**config.mk**
```make
export PLATFORM = asap7
export DESIGN_NAME = acc_sequencer
export DESIGN_NICKNAME = d
export VERILOG_FILES = /design/src/rtl/acc_sequencer_pkg.sv /design/src/rtl/acc_sequencer_btn_debounce.sv /design/src/rtl/acc_sequencer.sv
export SDC_FILE = /design/constraint.sdc
export NUM_CORES = 1
export LEC_CHECK = 0
export ABC_AREA = 1
export BUFFER_PORTS_ARGS = -buffer_cell BUFx4_ASAP7_75t_R
export CORE_MARGIN = 2.5
export CORE_UTILIZATION = 40
export CORNER = TC
export CTS_BUF_LIST = BUFx4_ASAP7_75t_R BUFx8_ASAP7_75t_R
export CTS_CLUSTER_DIAMETER = 10
export DETAILED_ROUTE_END_ITERATION = 12
export PLACE_DENSITY_LB_ADDON = 0.25
export SLEW_MARGIN = 20
export SYNTH_ARGS = -nofsm -noshare
export SYNTH_HDL_FRONTEND = slang
export SYNTH_SLANG_ARGS = --single-unit
```
**constraint.sdc**
```tcl
# times in ps, capacitances in fF
create_clock -name MCLK -period 272 [get_ports MCLK]
set_input_delay 13.6 -clock MCLK [delete_from_list [all_inputs] [get_ports MCLK]]
set_output_delay 13.6 -clock MCLK [all_outputs]
set_load 0.5 [all_outputs]
```
**src/rtl/acc_sequencer_pkg.sv**
```systemverilog
// Shared definitions for the adder-accumulator sequencer: FSM state
// encodings, button indices, display mux selects and a width helper.
package acc_sequencer_pkg;

    typedef enum logic [2:0] {
        ST_IDLE     = 3'd0,
        ST_LOAD     = 3'd1,
        ST_ADD_GO   = 3'd2,
        ST_ADD_WAIT = 3'd3,
        ST_ADD_WB   = 3'd4
    } seq_state_t;

    // Button lanes inside the sequencer.
    localparam int BTN_LOAD = 0;
    localparam int BTN_ADD  = 1;
    localparam int NUM_BTNS = 2;

    // Display mux selects used by the board top to pick the 7-segment source.
    localparam logic [1:0] DISP_SEL_SW    = 2'd0;
    localparam logic [1:0] DISP_SEL_R1    = 2'd1;
    localparam logic [1:0] DISP_SEL_ACC   = 2'd2;
    localparam logic [1:0] DISP_SEL_COUNT = 2'd3;

    // Bits needed to hold the values 0 .. n-1 (at least one bit).
    function automatic int cnt_width(input int n);
        return (n < 2) ? 1 : $clog2(n);
    endfunction

endpackage

```
**src/rtl/acc_sequencer_btn_debounce.sv**
```systemverilog
// Button conditioner: two-flop synchroniser, stability counter and a
// one-cycle press pulse on the rising edge of the debounced level.
module btn_debounce
    import acc_sequencer_pkg::*;
#(
    parameter int DEBOUNCE_CYCLES = 250000
) (
    input  logic clk,
    input  logic rst,
    input  logic btn,
    output logic press
);

    localparam int            CW       = cnt_width(DEBOUNCE_CYCLES);
    localparam logic [CW-1:0] CNT_LAST = CW'(DEBOUNCE_CYCLES - 1);

    logic          sync1_reg;
    logic          sync2_reg;
    logic          db_reg;
    logic          db_prev_reg;
    logic [CW-1:0] cnt_reg;

    // Bring the raw button into the clock domain.
    always_ff @(posedge clk or posedge rst) begin
        if (rst) begin
            sync1_reg <= 1'b0;
            sync2_reg <= 1'b0;
        end else begin
            sync1_reg <= btn;
            sync2_reg <= sync1_reg;
        end
    end

    // Count how long the synchronised level has differed from the accepted
    // level; any return to the accepted level restarts the count.
    always_ff @(posedge clk or posedge rst) begin
        if (rst) begin
            cnt_reg     <= '0;
            db_reg      <= 1'b0;
            db_prev_reg <= 1'b0;
        end else begin
            db_prev_reg <= db_reg;
            if (sync2_reg == db_reg) begin
                cnt_reg <= '0;
            end else if (cnt_reg == CNT_LAST) begin
                db_reg  <= sync2_reg;
                cnt_reg <= '0;
            end else begin
                cnt_reg <= cnt_reg + CW'(1);
            end
        end
    end

    assign press = db_reg & ~db_prev_reg;

endmodule

```
**src/rtl/acc_sequencer.sv**
```systemverilog
// Button-driven sequencer for the 8-bit operand / 16-bit accumulator
// datapath: debounced commands, depth-1 pending flags, strobe FSM and
// completed-add counter with sticky overflow.
module acc_sequencer
    import acc_sequencer_pkg::*;
#(
    parameter int DEBOUNCE_CYCLES = 250000,
    parameter int ADDER_LATENCY   = 2,
    parameter int CNT_W           = 16
) (
    input  logic             MCLK,
    input  logic             reset,
    input  logic             btn_load,
    input  logic             btn_add,
    input  logic             acc_carry,
    output logic             r1_we,
    output logic             r2_we,
    output logic             op_valid,
    output logic             busy,
    output logic             overflow,
    output logic [CNT_W-1:0] add_count
);

    localparam int            WW        = cnt_width(ADDER_LATENCY);
    localparam logic [WW-1:0] WAIT_INIT = WW'(ADDER_LATENCY - 1);

    logic [NUM_BTNS-1:0] btn_raw;
    logic [NUM_BTNS-1:0] press;

    seq_state_t    state_reg, state_next;
    logic [WW-1:0] wait_reg, wait_next;
    logic          load_pend_reg;
    logic          add_pend_reg;
    logic          load_take;
    logic          add_take;

    assign btn_raw[BTN_LOAD] = btn_load;
    assign btn_raw[BTN_ADD]  = btn_add;

    for (genvar gi = 0; gi < NUM_BTNS; gi++) begin : g_btn
        btn_debounce #(
            .DEBOUNCE_CYCLES(DEBOUNCE_CYCLES)
        ) u_debounce (
            .clk  (MCLK),
            .rst  (reset),
            .btn  (btn_raw[gi]),
            .press(press[gi])
        );
    end

    // Pending commands: one slot per type; acceptance by the FSM wins over a
    // press landing in the same cycle, so a press while set is dropped.
    always_ff @(posedge MCLK or posedge reset) begin
        if (reset) begin
            load_pend_reg <= 1'b0;
            add_pend_reg  <= 1'b0;
        end else begin
            if (load_take)
                load_pend_reg <= 1'b0;
            else if (press[BTN_LOAD])
                load_pend_reg <= 1'b1;
            if (add_take)
                add_pend_reg <= 1'b0;
            else if (press[BTN_ADD])
                add_pend_reg <= 1'b1;
        end
    end

    // Next-state logic; LOAD has priority over ADD when both are pending.
    always_comb begin
        state_next = state_reg;
        wait_next  = wait_reg;
        load_take  = 1'b0;
        add_take   = 1'b0;
        case (state_reg)
            ST_IDLE: begin
                if (load_pend_reg) begin
                    state_next = ST_LOAD;
                    load_take  = 1'b1;
                end else if (add_pend_reg) begin
                    state_next = ST_ADD_GO;
                    add_take   = 1'b1;
                end
            end
            ST_LOAD:   state_next = ST_IDLE;
            ST_ADD_GO: begin
                wait_next  = WAIT_INIT;
                state_next = (ADDER_LATENCY == 1) ? ST_ADD_WB : ST_ADD_WAIT;
            end
            // Leave on the cycle the count would reach zero so that r2_we
            // coincides with the adder's sum-valid cycle.
            ST_ADD_WAIT: begin
                if (wait_reg <= WW'(1))
                    state_next = ST_ADD_WB;
                else
                    wait_next = wait_reg - WW'(1);
            end
            ST_ADD_WB: state_next = ST_IDLE;
            default:   state_next = ST_IDLE;
        endcase
    end

    // State register; strobes are registered and decoded from the next state
    // so each one is high exactly while the FSM sits in its state.
    always_ff @(posedge MCLK or posedge reset) begin
        if (reset) begin
            state_reg <= ST_IDLE;
            wait_reg  <= '0;
            r1_we     <= 1'b0;
            op_valid  <= 1'b0;
            r2_we     <= 1'b0;
        end else begin
            state_reg <= state_next;
            wait_reg  <= wait_next;
            r1_we     <= (state_next == ST_LOAD);
            op_valid  <= (state_next == ST_ADD_GO);
            r2_we     <= (state_next == ST_ADD_WB);
        end
    end

    // Completed-add bookkeeping; acc_carry is sampled in the write-back cycle.
    always_ff @(posedge MCLK or posedge reset) begin
        if (reset) begin
            add_count <= '0;
            overflow  <= 1'b0;
        end else if (state_reg == ST_ADD_WB) begin
            add_count <= add_count + CNT_W'(1);
            overflow  <= overflow | acc_carry;
        end
    end

    assign busy = (state_reg != ST_IDLE);

endmodule

```
=== Yosys cells after proc, flatten, opt, wreduce, memory -nomap -nowiden ===
Index checks and enable logic that the tools add are counted.

* Word-level logic and storage cells: 60
* Input bits: 5
* Latch bits: 0
* Memory bits (writable): 0
* Memories: 0
* Bits in read-only memories: 0
* Output and inout port bits: 21
* Register bits after elaboration: 69

* Add/subtract/negate cells: 3
* Order comparisons: 0
* Bitwise logic cells: 7
* Mux-type cells: 16
* Reductions and logical operators: 6
* Equal/unequal tests: 10
* Div/mod/pow operators: 0
* Shift operators: 0
* Multipliers: 0

{| class="wikitable"
|+ Operators with widths
! kind !! number
|-
| two-way mux 18 bit || 4
|-
| adder 18 x 1 -> 18 bit, second input constant || 2
|-
| equality test 18 bit, second input constant || 2
|-
| adder 16 x 1 -> 16 bit, second input constant || 1
|-
| equality test 3 x 2 -> 1 bit, second input constant || 3
|-
| two-way mux 1 bit || 9
|-
| case mux 3 bit (3 select lines) || 1
|-
| equality test 3 bit, second input constant || 2
|-
| two-way mux 3 bit || 2
|-
| NOT 1 bit || 4
|-
| AND reduction 2 bit || 2
|-
| nonzero test 2 bit || 2
|-
| equality test 3 x 1 -> 1 bit, second input constant || 1
|-
| logical NOT 3 bit || 1
|-
| nonzero test 3 bit || 1
|-
| AND 1 bit || 2
|-
| equality test 1 bit || 2
|-
| OR 1 bit || 1
|}

=== Logic depth before layout (Yosys ltp) ===
Gate-level depths: netlist (run 1).

* Word-level depth: 4
* Gate-level depth with buffers: 8
* Gate-level depth less buffers: 8

=== Cells and area by module ===
A second synthesis (run 1) with hierarchy kept.

* Cells, all modules: 373
* Area, all modules: 54.194 um^2

{| class="wikitable"
|+ By module, submodules not included
! module !! times used !! area an instance (um^2) !! seq. area each (um^2) !! cells each
|-
| btn_debounce || 2 || 17.744 || 8.340 || 124
|-
| acc_sequencer || 1 || 18.706 || 9.098 || 125
|}

=== Worst setup path before layout (run 1) ===
OpenSTA, ideal clock, no wires.

* Path type: flip-flop to flip-flop
* Start point: register g_btn[0].u_debounce.cnt_reg[8]
* End point: register g_btn[0].u_debounce.cnt_reg[14]
* Path buffers: 0
* Cell stages (with the launch flop): 8
* Setup time: 24.4 ps
* Slack: 37.9 ps
* Data required time: 247.6 ps
* Period minus slack after synthesis: 234.1 ps
* Arrival time: 209.7 ps
* Path through: DFFASRHQNx1 -> NAND2x1 -> NOR3x1 -> NAND2x1 -> NOR2x1 -> AOI21x1 -> INVx2 -> AOI21x1

* Word-level cells in the longest chain between the ends: 3
* Elaborated cells on any way between the ends: 4
* Those cells by class: 1 x add/sub; 1 x eq/ne; 2 x mux

{| class="wikitable"
|+ RTL lines
! what !! RTL line !! source
|-
| start, declared || acc_sequencer_btn_debounce.sv:21 || <nowiki>logic [CW-1:0] cnt_reg;</nowiki>
|-
| start signal, assigned || acc_sequencer_btn_debounce.sv:49 || <nowiki>cnt_reg <= cnt_reg + CW'(1);</nowiki>
|-
| adder 18 x 1 -> 18 bit or equality test 18 bit (tied branches) || acc_sequencer_btn_debounce.sv:49, acc_sequencer_btn_debounce.sv:45 ||
|-
| two-way mux 18 bit * || acc_sequencer_btn_debounce.sv:45 || <nowiki>end else if (cnt_reg == CNT_LAST) begin</nowiki>
|-
| two-way mux 18 bit * || acc_sequencer_btn_debounce.sv:43 || <nowiki>if (sync2_reg == db_reg) begin</nowiki>
|}

Every way passes the cells marked *; elsewhere a longest branch is shown, timed or not.
A chain may end at the register's enable or synchronous reset.

=== Final worst setup path (run 1) ===
* Start point: register g_btn[0].u_debounce.cnt_reg[0]
* End point: register g_btn[0].u_debounce.cnt_reg[10]

The elaborated chain is that of the path after synthesis.

==> results.md, run 1 <==
- Tcrit/Tclk final: 92.83%
- Adder-cell share of the synthesized area: 0%
- Largest net degree at the start of global routing: 35
- Power Dens Cells: 6035 nW/um^2
- Initial Util: 41.15%
- Avg Cell Area, Syn: 0.1454 sq um
- Multi-input gate area: 24.58 sq um
- Synth Instances: 371
- Start point of the critical path: g_btn[0].u_debounce.cnt_reg[0]$_DFF_PP0_
- R2R Setup Slk: 20 ps
- Clk network pwr share: 48.4%
- Vias in the first global route: 3104
- Final setup violation count: 0
- Number of synthesized register bits: 68
- Register area: 25.78 sq um
- DR WL/cell: 1.498 um
- Post-route minimum period: 252.5 ps
- FF-to-FF path depth: 5
- Worst hold path class: in -> reg
- CTS clk-pin slew, worst paths: 23 ps
- Antenna-violating nets left: 0
- Fin Clk Skew: 4.196 ps
- Worst vdd ir: 0.001873 V
- Final hold viol count: 0
- Static Leak: 45.30 nW
- Die extent in x: 16.61 um
- Chip Height: 16.61 um
- Post-CTS setup buffers: 0
- Compound-Gate Fraction of Synth Area: 8.435%
- DRT Pass-1 Iters: 3
- Synthesized cell area: 53.93 sq um
- Residual DRC count: 0
- Int Pwr: 261.5 uW
- CP Max Fanout: 7
- Share of layout cells above drive strength 1: 25.20%
- Startpoint class of the critical path: flop
- Fill cell count: 662
- Largest family of logic cells by synthesized area: simple AND/OR/NAND/NOR gates
- Async set or reset register ratio after synthesis: 100.0%
- Reg2reg start: g_btn[0].u_debounce.cnt_reg[0]$_DFF_PP0_
- First-pass GRT wire length: 1466 um
- # Max-Cap Violations: 0
- Clk sink count: 68
- Routability-driven placement congestion ratio: 0.5026
- Crit Path Class: reg -> reg
- CP Data Arrival Time: 298 ps
- Overflow after GRT: 0
- RSZ-0062 raised after global routing: false
- Top_reg_cell synth: DFFASRHQNx1
- Slew Limit Headroom: 78.06%
- Root Driver: BUFx4
- Area growth syn-to-layout: 20.01%
- CP required: 317 ps
- Row Count: 42
- Via density: 5.705
- Simple-gate area share of the yosys netlist: 32.95%
- N_diodes: 0
- Switching portion of total power: 33.04%
- Clock network latency to the later pin of the worst-skew pair: 63 ps
- CTS H-tree depth: 3
- Reg power frac: 43.9%
- Post-cts resize count: 0
- Core area: 131.0 sq um
- Status: complete, no violations
- Slew @ Worst Pin: 70.20 ps
- Global Route Usage Sum: 3.995%
- Die area: 275.9 sq um
- XOR/XNOR Fraction of Synth Area: 4.190%
- Fin nets: 496
- WHS: 7.527 ps
- Vias: 3309
- Inserted Clock Buffers: 9
- Final HPWL DP: 673.8 um
- Commonest cells after routing, fill and taps aside: DFFASRHQNx1 (68), TIEHIx1 (68), INVx1 (65)
- Sequential area share after synthesis: 47.80%
- I/O Pins: 26
- Setup tns final: 0 ps
- Final Max Tran Viols: 0
- Port bufs: 25
- Gate power share: 7.7%
- Count of different cell masters after synthesis: 31
- Initial DRC Count: 61
- Worst r2r dst: g_btn[0].u_debounce.cnt_reg[10]$_DFF_PP0_
- Worst setup EP type: flop
- Clk buf depth: 2
- YS warnings: 1
- F_max: 3961 MHz
- Critical path endpoint: g_btn[0].u_debounce.cnt_reg[10]$_DFF_PP0_
- Post-Route WL: 869 um
- CTS tree: done
- Psw: 129.1 uW
- Largest register FFs: 36
==> timing repair <==
action / in CTS / in global routing
setup endpoints to repair: 0 / 0
hold buffers: 10 / 1
hold endpoints to repair: 15 / 8
==> worst min-delay path by stage <==
stage | start | end | slack, ps | cells after the start
global route | btn_load | g_btn[0].u_debounce.sync1_reg$_DFF_PP0_ | 4 | 4
floorplan | btn_load | g_btn[0].u_debounce.sync1_reg$_DFF_PP0_ | 3 | 0
detailed placement | btn_load | g_btn[0].u_debounce.sync1_reg$_DFF_PP0_ | 26 | 1
global placement | btn_load | g_btn[0].u_debounce.sync1_reg$_DFF_PP0_ | 26 | 1
CTS | reset | add_count[13]$_DFFE_PP0P_ | 0.1 | 4
finish | btn_add | g_btn[1].u_debounce.sync1_reg$_DFF_PP0_ | 8 | 4
==> worst max-delay path, stage by stage, from the launching register on <==
cell and delay, ps:
DFFASRHQNx1 75, OR3x1 60, NOR2x2 35, NAND2x1 22
NAND2x1 14, AND3x1 25
==> Yosys cell counts (all sizes together), types with 2 or more instances <==
library cell	count	share of area, %
INV	73	6.1
DFFASRHQN	68	48
NAND2	45	7.9
NOR2	45	8.3
AND3	32	5.2
AOI21	16	3.5
NAND3	13	4.1
AND2	12	1.9
XOR2	12	3.6
AO21	9	1.5
OA21	8	1.5
NOR3	7	2.3
OAI21	7	1.5
OR3	6	0.97
OR4	5	0.95
OR2	4	0.81
AND4	2	0.38
BUF	2	0.43
XNOR2	2	0.59
==> layout make-up <==
type | instances | area share, %
clock buffer | 11 | 1.847
tap | 84 | 3.785
multi-input combinational | 227 | 37.98
inverter | 73 | 5.114
tie | 68 | 4.596
clock inverter | 5 | 0.4956
timing repair buffer | 44 | 6.353
sequential | 68 | 39.83
==> kinds of logic (layout without fill, tap and decap cells) <==
family	after synthesis	in the layout
xor gates and xnor gates	14	14
buffers and inverters	75	133
other	1	68
and+or+nand+nor	171	171
AOI/OAI and AO/OA	42	42
DFF	68	68
==> metal layers <==
metal	up-vias	wire (um)	global-route usage, %
M1	1324	-	-
M3	106	412	7.413
M4	17	52	1.222
M6	0	0	0
M2	1862	387	9.449
M5	0	17	1.432
M7	-	0	0
==> stage by stage <==
stage | setup WS (ps) | cell area, sq um | power (mW) | utilization [%] | std cells
6_report | 19.51 | 64.72 | 0.3906 | 49.39 | 580
5_1_grt | 10.16 | 64.72 | 0.4066 | 49.39 | 580
4_1_cts | 17.64 | 64.65 | 0.3938 | 49.33 | 579
3_5_place_dp | 21.42 | 62.40 | 0.2042 | 47.62 | 553
2_1_floorplan | 37.87 | 56.86 | 0.1987 | - | 438
3_3_place_gp | 28.36 | 62.40 | 0.2040 | 47.62 | 553
==> power groups by stage <==
| stage | clock, mW | sequential, mW | combinational [mW] |
|---|---|---|---|
| after floorplan | 0 | 0.177 | 0.0221 |
| after global placement | 0 | 0.177 | 0.0274 |
| after detailed placement | 0 | 0.177 | 0.0275 |
| after CTS | 0.193 | 0.171 | 0.0299 |
| after global routing | 0.203 | 0.171 | 0.0326 |
| final | 0.189 | 0.171 | 0.0301 |
Power figures use the tool's default switching activity.
==> run 2, diff against run 1 <==
--- a/config.mk
+++ b/config.mk
@@ -7,12 +7,12 @@
 export LEC_CHECK = 0
 export ABC_AREA = 1
 export BUFFER_PORTS_ARGS = -buffer_cell BUFx4_ASAP7_75t_R
-export CORE_MARGIN = 2.5
 export CORE_UTILIZATION = 40
 export CORNER = TC
 export CTS_BUF_LIST = BUFx4_ASAP7_75t_R BUFx8_ASAP7_75t_R
 export CTS_CLUSTER_DIAMETER = 10
 export DETAILED_ROUTE_END_ITERATION = 12
+export HOLD_SLACK_MARGIN = 15.0
 export PLACE_DENSITY_LB_ADDON = 0.25
 export SLEW_MARGIN = 20
 export SYNTH_ARGS = -nofsm -noshare
==> run 2 against run 1 <==
Register-to-register slack better by 3 ps; hold slack better by 14 ps; highest routed layer unchanged; die area down 33%; critical path depth unchanged; power up 4.1%.
==> results.md, run 2 (same netlist as run 1, synthesis figures left out) <==
- Clk sink count: 68 (unchanged)
- WHS: 21.89 ps (+14.37 ps)
- Largest net degree at the start of global routing: 40 (+14%)
- Via density: 5.790 (+1.5%)
- Global Route Usage Sum: 5.964% (+2.0 points)
- Int Pwr: 283.1 uW (+8.3%)
- Core area: 131.0 sq um (unchanged)
- Fin Clk Skew: 4.277 ps (+0.08131 ps)
- Power Dens Cells: 6248 nW/um^2 (+3.5%)
- Dpl cell area: 62.40 sq um (unchanged)
- I/O Pins: 26 (unchanged)
- Worst setup EP type: flop
- CTS H-tree depth: 3 (unchanged)
- CP required: 317 ps (about the same)
- Most common cell on crit path: NAND2x1
- RSZ-0062 raised after global routing: false
- Largest register FFs: 36 (unchanged)
- Clk network pwr share: 50.3% (+1.9 points)
- Post-CTS setup buffers: 0 (unchanged)
- Worst Setup Slack, final: 22.46 ps (+2.950 ps)
- F_max: 4007 MHz (+1.2%)
- # Max-Cap Violations: 0 (unchanged)
- Final hold viol count: 0 (unchanged)
- Worst vdd ir: 0.001832 V (-2.2%)
- Clk buf depth: 2 (unchanged)
- Crit path buf inv count: 0 (unchanged)
- Row Count: 42 (unchanged)
- Chip Height: 13.61 um (-18%)
- Final HPWL DP: 626.1 um (-7.1%)
- N_diodes: 0 (unchanged)
- Fill cell count: 696 (+5.1%)
- CTS clk-pin slew, worst paths: 21 ps (-2 ps)
- Die area: 185.3 sq um (-33%)
- CP max-delay cell: DFFASRHQNx1
- Final Max Tran Viols: 0 (unchanged)
- Vias in the first global route: 3158 (+1.7%)
- Reg power frac: 42.2% (-1.7 points)
- Inserted Clock Buffers: 9 (unchanged)
- Post-Route WL: 835 um (-3.9%)
- Switching portion of total power: 30.36% (-2.7 points)
- Util after Layout: 49.67% (+0.28 points)
- First-pass GRT wire length: 1402 um (-4.4%)
- DR WL/cell: 1.435 um (-4.2%)
- DRT Pass-1 Iters: 4 (+1)
- Startpoint class of the critical path: flop
- CP max stage delay: 74 ps (about the same)
- Overflow after GRT: 0 (unchanged)
- Crit-path cells: OR3x1 > NOR2x2 > NAND2x1 > NAND2x1 > AND3x1
- Tcrit/Tclk final: 91.74% (-1.1 points)
- Status: complete, no violations
- Residual DRC count: 0 (unchanged)
- Initial DRC Count: 71 (+16%)
- Setup slack at placement: 24.29 ps (+2.873 ps)
- CP Data Arrival Time: 295 ps (-3 ps)
- Static Leak: 45.84 nW (+1.2%)
- Initial Util: 41.15% (unchanged)
- Routability-driven placement congestion ratio: 0.5021 (about the same)
- CTS tree: done
- Share of layout cells above drive strength 1: 25.50% (+0.30 points)
- Area growth syn-to-layout: 20.68%
- Commonest cells after routing, fill and taps aside: DFFASRHQNx1 (68), TIEHIx1 (68), INVx1 (65)
- Fin nets: 499 (+0.60%)
- Slew @ Worst Pin: 68.00 ps (-2.202 ps)
- CP Max Fanout: 7 (unchanged)
- Final setup violation count: 0 (unchanged)
- Setup tns final: 0 ps (unchanged)
- Psw: 123.5 uW (-4.3%)
- Worst hold path class: in -> async
- Vias: 3370 (+1.8%)
- Clock network latency to the later pin of the worst-skew pair: 62 ps (about the same)
- Antenna-violating nets left: 0 (unchanged)
- Port bufs: 25 (unchanged)
- Root Driver: BUFx4
- Crit Path Class: reg -> reg
- CP delay by family, top: simple AND/OR/NAND/NOR gates
- Slew Limit Headroom: 78.75% (+0.69 points)
- Final instance area: 65.09 sq um (+0.56%)
- Gate power share: 7.6% (about the same)
- Post-route minimum period: 249.5 ps (-2.950 ps)
- Die extent in x: 13.61 um (-18%)
-- run 2: final timing paths --
path	depth (start not counted)	startpoint	end	slack [ps]
max in group asynchronous	5	reset	g_btn[1].u_debounce.cnt_reg[12]$_DFF_PP0_	220
worst max-delay path	5	g_btn[0].u_debounce.cnt_reg[0]$_DFF_PP0_	g_btn[0].u_debounce.cnt_reg[10]$_DFF_PP0_	22
min in group MCLK	5	btn_add	g_btn[1].u_debounce.sync1_reg$_DFF_PP0_	26
worst min register to register	1	g_btn[0].u_debounce.sync1_reg$_DFF_PP0_	g_btn[0].u_debounce.sync2_reg$_DFF_PP0_	49
worst max register to register	5	g_btn[0].u_debounce.cnt_reg[0]$_DFF_PP0_	g_btn[0].u_debounce.cnt_reg[10]$_DFF_PP0_	22
worst min-delay path	5	reset	g_btn[1].u_debounce.cnt_reg[2]$_DFF_PP0_	22
-- run 2: cell type report --
class / count / area (sq um) / area share, %
Sequential cell: 68 / 25.78 / 39.61
Multi-Input combinational cell: 227 / 24.58 / 37.77
Timing Repair Buffer: 47 / 4.330 / 6.653
Inverter: 73 / 3.310 / 5.085
Tie cell: 68 / 2.974 / 4.570
Tap cell: 84 / 2.449 / 3.763
Clock buffer: 14 / 1.575 / 2.419
Clock inverter: 1 / 0.08748 / 0.1344
-- run 2: power by group through the flow --
stage	Sequential [mW]	Clock (mW)	Combinational, mW
CTS	0.171	0.211	0.0307
floorplan	0.177	0	0.0221
global placement	0.177	0	0.0274
global route	0.172	0.220	0.0331
finish	0.171	0.204	0.0307
detailed placement	0.177	0	0.0275
-- run 2: worst reg2reg max path: cells and delay by family, from the launching register on --
family,cells,stage delay [ps]
DFF,1,74
and+or+nand+nor,5,159
-- run 2: repair_timing --
item	CTS	global route
hold buffers	14	0
gates resized for setup	0	0
endpoints found under the hold margin	27	0
-- run 2: per-layer routing --
metal  vias up  routed length (um)  GRT usage, %
M1        1330                   -             -
M2        1920                 346         13.55
M3         101                 413         11.50
M4          19                  52         1.684
M5           0                  23         2.697
M6           0                   0             0
M7           -                   0             0
-- run 2: stage by stage --
step           cells  power (mW)
3_3_place_gp     553      0.2040
4_1_cts          582      0.4128
2_1_floorplan    438      0.1987
6_report         582      0.4066
5_1_grt          582      0.4249
3_5_place_dp     553      0.2042
==> run 3, diff against run 2 <==
--- a/config.mk
+++ b/config.mk
@@ -6,14 +6,14 @@
 export NUM_CORES = 1
 export LEC_CHECK = 0
 export ABC_AREA = 1
-export BUFFER_PORTS_ARGS = -buffer_cell BUFx4_ASAP7_75t_R
+export BUFFER_PORTS_ARGS = -buffer_cell BUFx2_ASAP7_75t_R
 export CORE_UTILIZATION = 40
 export CORNER = TC
 export CTS_BUF_LIST = BUFx4_ASAP7_75t_R BUFx8_ASAP7_75t_R
 export CTS_CLUSTER_DIAMETER = 10
 export DETAILED_ROUTE_END_ITERATION = 12
 export HOLD_SLACK_MARGIN = 15.0
-export PLACE_DENSITY_LB_ADDON = 0.25
+export PLACE_DENSITY = 0.61
 export SLEW_MARGIN = 20
 export SYNTH_ARGS = -nofsm -noshare
 export SYNTH_HDL_FRONTEND = slang
==> run 3 against run 2 <==
Die area unchanged; routed wire length up 1.4%; clock-buffer cell count down 3; maximum frequency down 0.14%; sequential power about the same; clock power down 9%.
==> results.md, run 3 (same netlist as run 1, synthesis figures left out) <==
- Status: complete, no violations
- Final hold viol count: 0 (unchanged)
- Static Leak: 43.03 nW (-6.1%)
- Port bufs: 25 (unchanged)
- RSZ-0062 raised after global routing: false
- Post-route minimum period: 249.9 ps (+0.3379 ps)
- Clk network pwr share: 48.0% (-2.3 points)
- Startpoint class of the critical path: flop
- # Max-Cap Violations: 0 (unchanged)
- Inserted Clock Buffers: 9 (unchanged)
- Vias: 3398 (+0.83%)
- Largest register FFs: 36 (unchanged)
- Tcrit/Tclk final: 91.87% (+0.12 points)
- Fin Clk Skew: 3.552 ps (-0.7245 ps)
- Util after Layout: 48.98% (-0.69 points)
- First-pass GRT wire length: 1451 um (+3.5%)
- Post-Layout Cell Count: 583 (+0.17%)
- Global Route Usage Sum: 6.102% (+0.14 points)
- I/O Pins: 26 (unchanged)
- Switching portion of total power: 32.70% (+2.3 points)
- Fin nets: 499 (unchanged)
- Fill cell count: 679 (-2.4%)
- Worst setup EP type: flop
- CP required: 328 ps (+11 ps)
- Power Dens Cells: 6053 nW/um^2 (-3.1%)
- Worst vdd ir: 0.002035 V (+11%)
- Vias in the first global route: 3270 (+3.5%)
- Post-Route WL: 847 um (+1.4%)
- Clk sink count: 68 (unchanged)
- CP Data Arrival Time: 306 ps (+12 ps)
- Final HPWL DP: 643 um (+2.7%)
- Initial DRC Count: 80 (+13%)
- Final setup violation count: 0 (unchanged)
- CP max-delay cell: DFFASRHQNx1
- Reg power frac: 44.1% (+1.9 points)
- Share of layout cells above drive strength 1: 25.65% (+0.15 points)
- Setup tns final: 0 ps (unchanged)
- CP max stage delay: 75 ps (about the same)
- Initial Util: 41.15% (unchanged)
- CP Max Fanout: 7 (unchanged)
- Clock network latency to the later pin of the worst-skew pair: 62 ps (about the same)
- Clk buf depth: 2 (unchanged)
- Crit Path Class: reg -> reg
- Gate power share: 7.9% (+0.3 points)
- Slew Limit Headroom: 64.95% (-14 points)
- Row Count: 42 (unchanged)
- N_diodes: 0 (unchanged)
- Final Max Tran Viols: 0 (unchanged)
- Crit-path cells: OR3x1 > NOR2x2 > NAND2x2 > OR2x2 > NAND2x1 > NOR2x2
- Most common cell on crit path: NOR2x2
- Worst hold path class: in -> reg
- Psw: 127.0 uW (+2.9%)
- Int Pwr: 261.4 uW (-7.7%)
- DR WL/cell: 1.453 um (+1.3%)
- CTS clk-pin slew, worst paths: 22 ps (about the same)
- Slew @ Worst Pin: 112.2 ps (+44.17 ps)
- Residual DRC count: 0 (unchanged)
- DRT Pass-1 Iters: 3 (-1)
- Via density: 5.828 (+0.66%)
- Placed Cells: 551 (-0.36%)
- Area growth syn-to-layout: 19.01%
- Largest net degree at the start of global routing: 28 (-30%)
- Chip Height: 13.61 um (unchanged)
- Root Driver: BUFx4
- CTS tree: done
- Overflow after GRT: 0 (unchanged)
- Die extent in x: 13.61 um (unchanged)
- Antenna-violating nets left: 0 (unchanged)
- F_max: 4002 MHz (-0.14%)
- Routability-driven placement congestion ratio: 0.5203 (+3.6%)
- Die area: 185.3 sq um (unchanged)
- Commonest cells after routing, fill and taps aside: DFFASRHQNx1 (68), TIEHIx1 (68), INVx1 (65)
- Final Power: 388.5 uW (-4.5%)
- CTS H-tree depth: 3 (unchanged)
- Core area: 131.0 sq um (unchanged)
==> run 3: layout make-up <==
type                       count  area (sq um)  share of cell area (%)
inverter                      73         3.310                   5.157
clock inverter                 5        0.3208                  0.4998
tap                           84         2.449                   3.816
multi-input combinational    227         24.58                   38.30
sequential                    68         25.78                   40.16
timing repair buffer          47         3.572                   5.566
tie                           68         2.974                   4.634
clock buffer                  11         1.196                   1.863
==> run 3: worst paths after layout <==
path                       slack (ps)                                      from                                        end  cells after the start
setup / recovery                   22  g_btn[0].u_debounce.cnt_reg[0]$_DFF_PP0_  g_btn[0].u_debounce.cnt_reg[16]$_DFF_PP0_                      6
hold / removal                     19                                  btn_load    g_btn[0].u_debounce.sync1_reg$_DFF_PP0_                      5
setup reg to reg                   22  g_btn[0].u_debounce.cnt_reg[0]$_DFF_PP0_  g_btn[0].u_debounce.cnt_reg[16]$_DFF_PP0_                      6
hold reg to reg                    47   g_btn[1].u_debounce.sync1_reg$_DFF_PP0_    g_btn[1].u_debounce.sync2_reg$_DFF_PP0_                      1
max in group asynchronous         188                                     reset                  add_count[12]$_DFFE_PP0P_                      6
min in group asynchronous          29                                     reset                  add_count[15]$_DFFE_PP0P_                      6
==> run 3: power by group through the flow <==
stage               logic (mW)  registers (mW)  clock network (mW)
finish                  0.0307           0.171               0.186
global placement        0.0269           0.177                   0
CTS                     0.0306           0.171               0.191
floorplan               0.0221           0.177                   0
detailed placement      0.0271           0.177                   0
global route            0.0332           0.171               0.202
==> run 3: through the flow <==
step	area, sq um	setup slack [ps]	hold WS (ps)
finish	64.18	22.12	19.07
global route	64.18	14.50	15.59
CTS	64.11	22.60	15.81
detailed placement	61.50	23.47	19.26
global placement	61.50	26.52	19.10
floorplan	56.86	37.87	3.224
==> run 3: what timing repair did <==
action	4_1_cts	5_1_grt
gates resized for setup	0	0
hold buffers	15	1
endpoints found under the hold margin	27	1
setup buffers	0	0
==> run 3: layer usage <==
layer | vias to the layer above | global-route usage [%] | routed length (um)
M1 | 1331 | - | -
M2 | 1930 | 14.42 | 364
M3 | 125 | 11.70 | 405
M4 | 12 | 1.728 | 60
M5 | 0 | 2.194 | 16
M6 | 0 | 0 | 0
M7 | - | 0 | 0
==> run 3: critical path: cells and delay by family (launching register included) <==
family / cells / cell delay [ps]
flip-flops: 1 / 75
AND/OR/NAND/NOR: 6 / 166
